[config.mk]
export PLATFORM = asap7
export DESIGN_NAME = regfile_port_arbiter
export DESIGN_NICKNAME = d
export VERILOG_FILES = /design/src/rtl/regfile_port_arbiter.sv
export SDC_FILE = /design/constraint.sdc
export NUM_CORES = 1
export LEC_CHECK = 0
export ABC_AREA = 1
export BUFFER_PORTS_ARGS = -buffer_cell BUFx4_ASAP7_75t_R
export CORE_MARGIN = 0.75
export CORE_UTILIZATION = 35
export CORNER = TC
export DETAILED_ROUTE_END_ITERATION = 8
export GPL_TIMING_DRIVEN = 0
export PLACE_DENSITY_LB_ADDON = 0.1
export SYNTH_ARGS = -nofsm -noshare
export SYNTH_HDL_FRONTEND = slang
export SYNTH_SLANG_ARGS = --single-unit
export TNS_END_PERCENT = 30
[constraint.sdc]
# times in ps, capacitances in fF
create_clock -name clk -period 285 [get_ports clk]
set_input_delay 28.5 -clock clk [delete_from_list [all_inputs] [get_ports clk]]
set_output_delay 28.5 -clock clk [all_outputs]
set_load 1 [all_outputs]
[src/rtl/regfile_port_arbiter.sv]
// rtl/regfile_port_arbiter.sv - round-robin arbiter sharing the register-file decode path
// between the operand read port and the integer/FP writeback ports.
module regfile_port_arbiter #(
    parameter int NUM_REGS = 16,
    parameter int ADDR_W   = 5,
    parameter int DATA_W   = 32
) (
    input  logic              clk,
    input  logic              rst,
    input  logic              rd_valid,
    input  logic [31:0]       rd_instr,
    output logic              rd_ready,
    output logic              rd_done,
    input  logic              wb0_valid,
    input  logic [ADDR_W-1:0] wb0_addr,
    input  logic [DATA_W-1:0] wb0_data,
    output logic              wb0_ready,
    input  logic              wb1_valid,
    input  logic [ADDR_W-1:0] wb1_addr,
    input  logic [DATA_W-1:0] wb1_data,
    output logic              wb1_ready,
    output logic              wb_err,
    output logic [31:0]       rf_instruction,
    output logic              rf_we,
    output logic [ADDR_W-1:0] rf_addr3,
    output logic [DATA_W-1:0] rf_data_in
);
    localparam logic [ADDR_W:0] REG_LIMIT = (ADDR_W+1)'(NUM_REGS);

    logic [1:0]        last;
    logic [2:0]        req;
    logic [2:0]        gnt;
    logic [ADDR_W-1:0] wr_addr;
    logic [DATA_W-1:0] wr_data;
    logic              wr_in_range;
    logic              rd_pend;

    assign req = {wb1_valid, wb0_valid, rd_valid};

    // Search starts one past the last winner; nobody is granted while in reset.
    always_comb begin
        gnt = 3'b000;
        if (!rst) begin
            case (last)
                2'd0: begin
                    if (req[1])      gnt = 3'b010;
                    else if (req[2]) gnt = 3'b100;
                    else if (req[0]) gnt = 3'b001;
                end
                2'd1: begin
                    if (req[2])      gnt = 3'b100;
                    else if (req[0]) gnt = 3'b001;
                    else if (req[1]) gnt = 3'b010;
                end
                default: begin
                    if (req[0])      gnt = 3'b001;
                    else if (req[1]) gnt = 3'b010;
                    else if (req[2]) gnt = 3'b100;
                end
            endcase
        end
    end

    assign rd_ready  = gnt[0];
    assign wb0_ready = gnt[1];
    assign wb1_ready = gnt[2];

    assign wr_addr     = gnt[2] ? wb1_addr : wb0_addr;
    assign wr_data     = gnt[2] ? wb1_data : wb0_data;
    assign wr_in_range = {1'b0, wr_addr} < REG_LIMIT;

    always_ff @(posedge clk) begin
        if (rst) begin
            last           <= 2'd2;
            rf_instruction <= '0;
            rf_we          <= 1'b0;
            rf_addr3       <= '0;
            rf_data_in     <= '0;
            rd_pend        <= 1'b0;
            rd_done        <= 1'b0;
            wb_err         <= 1'b0;
        end else begin
            rf_we   <= 1'b0;
            wb_err  <= 1'b0;
            rd_pend <= gnt[0];
            rd_done <= rd_pend;

            if (gnt[0])      last <= 2'd0;
            else if (gnt[1]) last <= 2'd1;
            else if (gnt[2]) last <= 2'd2;

            // rf_instruction only moves on a read so idle cycles keep re-reading rs/rt.
            if (gnt[0]) begin
                rf_instruction <= rd_instr;
            end else if (gnt[1] || gnt[2]) begin
                if (wr_in_range) begin
                    rf_we      <= 1'b1;
                    rf_addr3   <= wr_addr;
                    rf_data_in <= wr_data;
                end else begin
                    wb_err <= 1'b1;
                end
            end
        end
    end
endmodule

==> results.sh, run 1 <==
export IMPL_rsz0062_at_grt="yes"
export IMPL_seqPwrFrac=0.440
export IMPL_grt_max_degree=14
export IMPL_port_buffers=184
export IMPL_slew_violations=0
export IMPL_dpl_hpwl_um=1050
export IMPL_route_vias_total=4521
export IMPL_synth_area_per_cell_um2=0.122
export IMPL_grt_overflow_total=0
export IMPL_synth_area_top_cells="DFFHQNx1 37%, OAI21x1 20%, INVx1 8.5%"
export IMPL_relSlewSlack=0.785
export IMPL_p_sw_frac=0.304
export IMPL_final_cell_mix="190 x BUFx4, 112 x INVx1, 100 x OAI21x1"
export IMPL_cts_tree="done"
export IMPL_drcViolationCount=0
export IMPL_synthAdderAreaFrac=0
export IMPL_cts_clk_slew_worst_paths_ps=25
export IMPL_io_pins=186
export IMPL_grt_pass1_vias=4824
export IMPL_maxCapViolCount=0
export IMPL_synth_xor_area_share=0
export IMPL_worstMarginPinSlew_ps=68.6
export IMPL_dieArea_um2=208
export IMPL_grt_pass1_wl_um=2120
export IMPL_drive_above_1_share=0.471
export IMPL_area_growth_synth_to_final_pct=47.8
export IMPL_netlist_area_um2=58.4
export IMPL_final_common_cell="BUFx4"
export IMPL_drtAntennaViolNets=0
export IMPL_path_max_fanout=10
export IMPL_postLayoutCoreUtil=0.527
export IMPL_synthSimpleGateAreaFrac=0.217
export IMPL_cp_start_kind="flop"
export IMPL_drtIter0Drc=28
export IMPL_slowest_stage="DFFHQNx1"
export IMPL_viasPerCell=5.49
export IMPL_totalWireLength_um=1310
export IMPL_cts_sinks=75
export IMPL_m2Wirelength_um=507
export IMPL_status="finished clean"
export IMPL_holdWs_ps=5.88
export IMPL_power_net_switching_w=0.000247
export IMPL_clk_latency_ps=63
export IMPL_wl_per_cell_um=1.59
export IMPL_cp_cell_sequence="BUFx3, NAND3x2, NAND3x2, BUFx6f, NAND2x1, OAI21x1, BUFx6f, BUFx6f, AND2x2, NOR2x2"
export IMPL_numCtsBuffers=9
export IMPL_die_w_um=14.4
export IMPL_gp_congestion=0.553
export IMPL_netlist_top_cell_by_area="DFFHQNx1"
export IMPL_die_h_um=14.4
export IMPL_ys_warn_count=1
export IMPL_period_needed_ps=283
export IMPL_ys_types=22
export IMPL_start_util=0.357
export IMPL_synth_comb_area_leader="compound AO/OA/AOI/OAI gates"
export IMPL_highest_layer="M5"
export IMPL_worst_slack_ps=2.33
export IMPL_antennaDiodeCount=0
export IMPL_firstDrtPassIters=2
export IMPL_cp_required_ps=337
export IMPL_slowest_delay_ps=62
export IMPL_p_int_w=0.000567
export IMPL_fp_row_count=47
export IMPL_crit_arrival_ps=335
export IMPL_power_density_nw_per_um2=9420
export IMPL_critPathCaptureType="flop"
export IMPL_irDropWorstVdd_uv=2720
export IMPL_dr_wl_m4_um=115
export IMPL_ys_seq_area_frac=0.374
export IMPL_m3WireLength_um=570
export IMPL_setup_viol=0
export IMPL_cts_root_buf="BUFx4"
export IMPL_finalHoldViolations=0
export IMPL_hold_class="primary input to flop"
export IMPL_fmax_ghz=3.54
export IMPL_leakage_nw=82.3
export IMPL_comb_power_share=0.323
export IMPL_post_route_period_util=0.992
export IMPL_clock_skew_ps=3.12
export IMPL_synthCells=480
export IMPL_ys_seq_elements=75
export IMPL_crit_top_cell="BUFx6f"
export IMPL_clockPowerShare=0.238
export IMPL_yosys_area_top_type_share=0.374
export IMPL_ctsHtreeMaxLevel=3
export IMPL_clock_path_buffers=2
export IMPL_grtUsageTotal=0.0798
export IMPL_synth_compound_area_frac=0.272
export IMPL_crit_type="flop to flop"
export IMPL_finalNetCount=836
export IMPL_syn_num_nets=591
export IMPL_dp_slack_ps=-9.28
export IMPL_core_um2=164
## metrics by stage
stage                     power, W  TNS (ps)  instances  instance area (µm²)
final                     0.000814         0        824                 86.4
after global routing      0.000843      -394        824                 86.4
after detailed placement  0.000615      -258        758                 80.0
after floorplan           0.000518         0        480                 58.4
after CTS                 0.000818     -79.4        819                 85.7
after global placement    0.000614     -93.3        758                 80.0
## registers in the layout (all words and copies together), names as in the netlist
register,cells
rf_instruction,32
rd_pend,1
last,2
rf_addr3,5
rf_we,1
wb_err,1
rf_data_in,32
rd_done,1
## worst paths after layout
check	cells past startpoint	from	slack [ps]	endpoint
setup / recovery	10	last[1]$_SDFFE_PP1P_	2	rf_data_in[20]$_SDFFE_PP0P_
hold / removal	4	rst	6	rd_done$_SDFF_PP0_
setup reg to reg	10	last[1]$_SDFFE_PP1P_	2	rf_data_in[20]$_SDFFE_PP0P_
hold reg to reg	1	rd_pend$_SDFF_PP0_	49	rd_done$_SDFF_PP0_
## power groups by stage
stage               registers (W)  logic (W)  clock network (W)
floorplan                0.000370   0.000148                  0
global placement         0.000371   0.000243                  0
detailed placement       0.000371   0.000244                  0
CTS                      0.000358   0.000262           0.000198
global route             0.000359   0.000276           0.000208
finish                   0.000358   0.000263           0.000194
## layout make-up
type	instances	area, µm²
clock buffer	11	1.11
buffer	28	3.44
multi-input combinational	261	28.6
tap	94	2.74
fill	891	77.4
inverter	116	5.21
sequential	75	21.9
timing repair buffer	234	22.9
clock inverter	5	0.452
## Yosys cell counts
| cell | instances |
|---|---|
| OAI21x1 | 100 |
| BUFx5 | 1 |
| NOR2x1 | 25 |
| AND2x4 | 3 |
| BUFx3 | 3 |
| OA21x2 | 1 |
| OR3x1 | 2 |
| BUFx2 | 13 |
| INVx1 | 114 |
| BUFx6f | 8 |
| INVx5 | 1 |
| AND2x2 | 37 |
| NAND2x1 | 38 |
| BUFx4f | 3 |
| AOI21x1 | 24 |
| AND3x1 | 1 |
| AOI211x1 | 1 |
| INVx2 | 1 |
| NOR2x2 | 18 |
| DFFHQNx1 | 75 |
| NAND3x2 | 2 |
| AO22x1 | 9 |
## critical path: cells and delay by family, from the launching register on
kind	cells	cell delay, ps
buffers and inverters	4	98
AND/OR/NAND/NOR	5	88
flip-flops	1	62
AO/OA/AOI/OAI	1	19
## routing by layer
| metal | vias to the layer above | track usage |
|---|---|---|
| M1 | 1937 | - |
| M2 | 2219 | 0.166 |
| M6 | 0 | 0 |
| M5 | 0 | 0.0513 |
| M3 | 238 | 0.142 |
| M4 | 127 | 0.0356 |
| M7 | - | 0 |
## what timing repair did
action / CTS / global route
endpoints found under the hold margin: 37 / 0
setup buffers: 8 / 4
cloned: 1 / 1
gates resized for setup: 28 / 8
pin swaps: 3 / 2
hold buffers: 36 / 0
endpoints found under the setup margin: 45 / 60
## cell families (layout without fill, tap and decap cells)
logic type             after synthesis  in the layout
flip-flops                          75             75
buffers and inverters              144            394
AND/OR/NAND/NOR                    126            126
AO/OA/AOI/OAI                      135            135
Note: power is estimated with default switching activity, not from simulation.
==> inputs of run 2 (changes only) <==
REMOVE_ABC_BUFFERS = 1   (was not set)
==> results.sh, run 2 (same netlist as run 1, synthesis figures left out) <==
export IMPL_viasPerCell=5.43
export IMPL_critPathCapture="rf_data_in[17]$_SDFFE_PP0P_"
export IMPL_drtAntennaViolNets=0
export IMPL_gp_congestion=0.551
export IMPL_numCtsBuffers=9
export IMPL_cts_clk_slew_worst_paths_ps=22
export IMPL_crit_top_cell="OAI21x1"
export IMPL_placed_area_um2=79.0
export IMPL_slowest_stage="DFFHQNx1"
export IMPL_tns_ps=-225
export IMPL_relSlewSlack=0.485
export IMPL_final_common_cell="BUFx4"
export IMPL_totalWireLength_um=1180
export IMPL_io_pins=186
export IMPL_hold_class="primary input to flop"
export IMPL_worst_slack_ps=-11.9
export IMPL_grt_overflow_total=0
export IMPL_cts_root_buf="BUFx4"
export IMPL_path_depth=10
export IMPL_fp_row_count=47
export IMPL_grtUsageTotal=0.0732
export IMPL_layout_top_registers="rf_data_in: 32 flops, rf_instruction: 32 flops, rf_addr3: 5 flops"
export IMPL_wl_per_cell_um=1.46
export IMPL_dpl_hpwl_um=902
export IMPL_leakage_nw=83.7
export IMPL_r2r_slack_ps=-12
export IMPL_r2r_end="rf_data_in[17]$_SDFFE_PP0P_"
export IMPL_start_util=0.357
export IMPL_cts_tree="done"
export IMPL_crit_arrival_ps=347
export IMPL_failed_checks="setup timing"
export IMPL_ctsHtreeMaxLevel=3
export IMPL_fmax_ghz=3.37
export IMPL_crit_type="flop to flop"
export IMPL_setup_viol=28
export IMPL_post_route_period_util=1.04
export IMPL_dp_slack_ps=-189
export IMPL_drtIter0Drc=56
export IMPL_grt_pass1_vias=4517
export IMPL_slowest_delay_ps=70
export IMPL_drive_above_1_share=0.463
export IMPL_total_power_w=0.000850
export IMPL_path_buf_inv=4
export IMPL_rsz0062_at_grt="yes"
export IMPL_timing_rr_start="last[1]$_SDFFE_PP1P_"
export IMPL_r2r_cells=10
export IMPL_critPathLaunch="last[1]$_SDFFE_PP1P_"
export IMPL_port_buffers=185
export IMPL_area_growth_synth_to_final_pct=48.0
export IMPL_postLayoutCellArea_um2=86.5
export IMPL_drcViolationCount=0
export IMPL_period_needed_ps=297
export IMPL_final_cell_mix="193 x BUFx4, 111 x INVx1, 100 x OAI21x1"
export IMPL_core_um2=164
export IMPL_finalHoldViolations=0
export IMPL_irDropWorstVdd_uv=2320
export IMPL_cts_sinks=75
export IMPL_status="finished, violations left"
export IMPL_antennaDiodeCount=0
export IMPL_cp_top_family="buffers and inverters"
export IMPL_instances_no_fill=807
export IMPL_worstMarginPinSlew_ps=165
export IMPL_clk_latency_ps=62
export IMPL_path_max_fanout=8
export IMPL_dp_cells=738
export IMPL_route_vias_total=4383
export IMPL_firstDrtPassIters=3
export IMPL_slew_violations=0
export IMPL_power_density_nw_per_um2=9820
export IMPL_grt_pass1_wl_um=1970
export IMPL_critPathCaptureType="flop"
export IMPL_cp_required_ps=335
export IMPL_clock_path_buffers=2
export IMPL_dieArea_um2=208
export IMPL_clock_skew_ps=3.99
export IMPL_die_h_um=14.4
export IMPL_grt_max_degree=64
export IMPL_die_w_um=14.4
export IMPL_cp_start_kind="flop"
export IMPL_finalNetCount=820
export IMPL_maxCapViolCount=0
export IMPL_cp_cell_sequence="INVx1, OAI21x1, NAND3x2, NOR2x1, OAI21x1, BUFx10, BUFx12f, BUFx12f, OAI21x1, NOR2x2"
==> run 2: how the worst min path moves through the flow <==
stage                                  start                    to  cells past startpoint
after global placement    rd_pend$_SDFF_PP0_    rd_done$_SDFF_PP0_                      1
after floorplan                          rst    rd_done$_SDFF_PP0_                      1
after CTS                                rst  last[1]$_SDFFE_PP1P_                      3
after detailed placement  rd_pend$_SDFF_PP0_    rd_done$_SDFF_PP0_                      1
final                                    rst  last[1]$_SDFFE_PP1P_                      3
after global routing                     rst  last[1]$_SDFFE_PP1P_                      3
==> run 2: metrics by stage <==
step	hold slack (ps)	util
floorplan	24.0	-
global placement	48.9	0.471
detailed placement	49.3	0.482
CTS	1.88	0.526
global route	1.91	0.528
finish	6.12	0.528
==> run 2: timing repair <==
action | 4_1_cts | 5_1_grt
pin swaps | 19 | 12
gates resized for setup | 27 | 8
setup buffers | 16 | 0
hold buffers | 35 | 0
endpoints found under the setup margin | 63 | 52
hold endpoints to repair | 34 | 0
gates cloned | 4 | 0
==> run 2: worst register-to-register path, stage by stage (launching register included) <==
cell,delay (ps)
DFFHQNx1,70
INVx1,21
OAI21x1,20
NAND3x2,30
NOR2x1,20
OAI21x1,24
BUFx10,30
BUFx12f,19
BUFx12f,21
OAI21x1,15
NOR2x2,14
==> run 2: routing by layer <==
layer	GRT usage	routed length [µm]
M7	0	0
M2	0.152	457
M4	0.0361	128
M3	0.138	525
M6	0	0
M5	0.0340	65
==> run 2: area by class of cell <==
type | count | area [µm²]
sequential | 75 | 21.9
multi-input combinational | 262 | 28.9
tap | 94 | 2.74
inverter | 116 | 5.51
clock buffer | 13 | 1.75
timing repair buffer | 245 | 25.6
fill | 962 | 77.3
clock inverter | 2 | 0.175
==> run 2: where the power goes <==
group / total [W] / switching [W] / internal, W
sequential: 0.000358 / 0.0000136 / 0.000344
clock: 0.000229 / 0.000109 / 0.000120
combinational: 0.000263 / 0.000115 / 0.000148
total: 0.000850 / 0.000238 / 0.000612
==> inputs of run 3 (changes only) <==
SETUP_SLACK_MARGIN = 10.0   (was not set)
==> results.sh, run 3 (same netlist as run 1, synthesis figures left out) <==
export IMPL_viasPerCell=5.43
export IMPL_dieArea_um2=208
export IMPL_r2r_slack_ps=-10
export IMPL_dpl_hpwl_um=902
export IMPL_clk_latency_ps=62
export IMPL_totalWireLength_um=1210
export IMPL_relSlewSlack=0.477
export IMPL_start_util=0.357
export IMPL_cts_clk_slew_worst_paths_ps=22
export IMPL_layout_top_registers="rf_data_in: 32 flops, rf_instruction: 32 flops, rf_addr3: 5 flops"
export IMPL_postLayoutCoreUtil=0.534
export IMPL_drtAntennaViolNets=0
export IMPL_antennaDiodeCount=0
export IMPL_area_growth_synth_to_final_pct=49.5
export IMPL_wl_per_cell_um=1.49
export IMPL_irDropWorstVdd_uv=2310
export IMPL_min_from="rst"
export IMPL_finalNetCount=824
export IMPL_worst_slack_ps=-10.5
export IMPL_critPathCaptureType="flop"
export IMPL_final_common_cell="BUFx4"
export IMPL_slew_violations=0
export IMPL_io_pins=186
export IMPL_worstMarginPinSlew_ps=167
export IMPL_grt_pass1_wl_um=2020
export IMPL_crit_arrival_ps=345
export IMPL_dp_cells=738
export IMPL_crit_type="flop to flop"
export IMPL_drcViolationCount=0
export IMPL_hold_class="primary input to flop"
export IMPL_drive_above_1_share=0.467
export IMPL_instances_no_fill=811
export IMPL_cp_start_kind="flop"
export IMPL_fmax_ghz=3.38
export IMPL_setup_viol=29
export IMPL_die_w_um=14.4
export IMPL_holdWs_ps=5.78
export IMPL_dp_slack_ps=-189
export IMPL_cp_required_ps=335
export IMPL_drtIter0Drc=65
export IMPL_grtUsageTotal=0.0754
export IMPL_cts_root_buf="BUFx4"
export IMPL_cts_sinks=75
export IMPL_path_max_fanout=8
export IMPL_min_path_cells=3
export IMPL_r2r_cells=10
export IMPL_cts_tree="done"
export IMPL_clock_skew_ps=3.95
export IMPL_leakage_nw=85.7
export IMPL_numCtsBuffers=9
export IMPL_finalHoldViolations=0
export IMPL_grt_max_degree=64
export IMPL_holdPathEnd="last[1]$_SDFFE_PP1P_"
export IMPL_ctsHtreeMaxLevel=3
export IMPL_r2r_end="rf_data_in[17]$_SDFFE_PP0P_"
export IMPL_postLayoutCellArea_um2=87.4
export IMPL_power_density_nw_per_um2=9780
export IMPL_route_vias_total=4404
export IMPL_fp_row_count=47
export IMPL_placed_area_um2=79.0
export IMPL_die_h_um=14.4
export IMPL_clock_path_buffers=2
export IMPL_core_um2=164
export IMPL_gp_congestion=0.551
export IMPL_timing_rr_start="last[1]$_SDFFE_PP1P_"
export IMPL_status="finished, violations left"
export IMPL_firstDrtPassIters=2
export IMPL_final_cell_mix="193 x BUFx4, 111 x INVx1, 100 x OAI21x1"
export IMPL_port_buffers=185
export IMPL_post_route_period_util=1.04
export IMPL_failed_checks="setup timing"
export IMPL_period_needed_ps=295
export IMPL_maxCapViolCount=0
export IMPL_grt_overflow_total=0
export IMPL_rsz0062_at_grt="yes"
export IMPL_grt_pass1_vias=4587
-- run 3: cell types whose count changed in the layout (fill, tap and decap cells not counted), sizes merged --
cell,previous run,this run
BUF,258,262
-- run 3: final cells by class --
class / count / area (µm²)
inverters: 116 / 5.51
flip-flops and latches: 75 / 21.9
repair buffers: 249 / 26.4
fillers: 954 / 76.4
multi-input cells: 262 / 29.0
well taps: 94 / 2.74
clock inverters: 2 / 0.175
clock buffers: 13 / 1.75
-- run 3: worst max path at each step --
stage / from / end / slack (ps) / depth (start not counted)
after floorplan: rst / rf_addr3[4]$_SDFFE_PP0P_ / -384 / 6
after global placement: rst / rf_data_in[5]$_SDFFE_PP0P_ / -508 / 8
after detailed placement: rst / rf_data_in[3]$_SDFFE_PP0P_ / -189 / 11
after CTS: last[1]$_SDFFE_PP1P_ / rf_data_in[17]$_SDFFE_PP0P_ / -11 / 10
after global routing: last[1]$_SDFFE_PP1P_ / rf_data_in[13]$_SDFFE_PP0P_ / -21 / 10
final: last[1]$_SDFFE_PP1P_ / rf_data_in[17]$_SDFFE_PP0P_ / -10 / 10
-- run 3: worst max-delay path, stage by stage, from the launching register on --
cell	delay [ps]
DFFHQNx1	70
INVx1	20
OAI21x1	21
NAND3x2	26
NOR2x1	21
OAI21x1	25
BUFx10	29
BUFx12f	19
BUFx12f	20
OAI21x1	14
NOR2x2	14
-- run 3: stage by stage --
step           setup TNS (ps)  power, W
6_report                 -171  0.000854
5_1_grt                  -565  0.000884
4_1_cts                  -203  0.000864
3_5_place_dp            -6941  0.000614
3_3_place_gp           -21113  0.000610
2_1_floorplan          -15549  0.000512
-- run 3: layer usage --
metal / routed length [µm] / track usage
M2: 466 / 0.155
M3: 548 / 0.145
M4: 124 / 0.0360
M5: 66 / 0.0340
M6: 0 / 0
M7: 0 / 0
-- run 3: report_power, final --
part / internal, W / switching (W)
combinational: 0.000152 / 0.000116
sequential: 0.000344 / 0.0000136
clock: 0.000120 / 0.000109
-- run 3: timing repair --
action                                 4_1_cts  5_1_grt
endpoints found under the hold margin       34        0
cloned                                       5        0
setup buffers                               18        0
hold buffers                                35        0
gates resized for setup                     33        3
pin swaps                                   15        7
setup endpoints to repair                   73       58
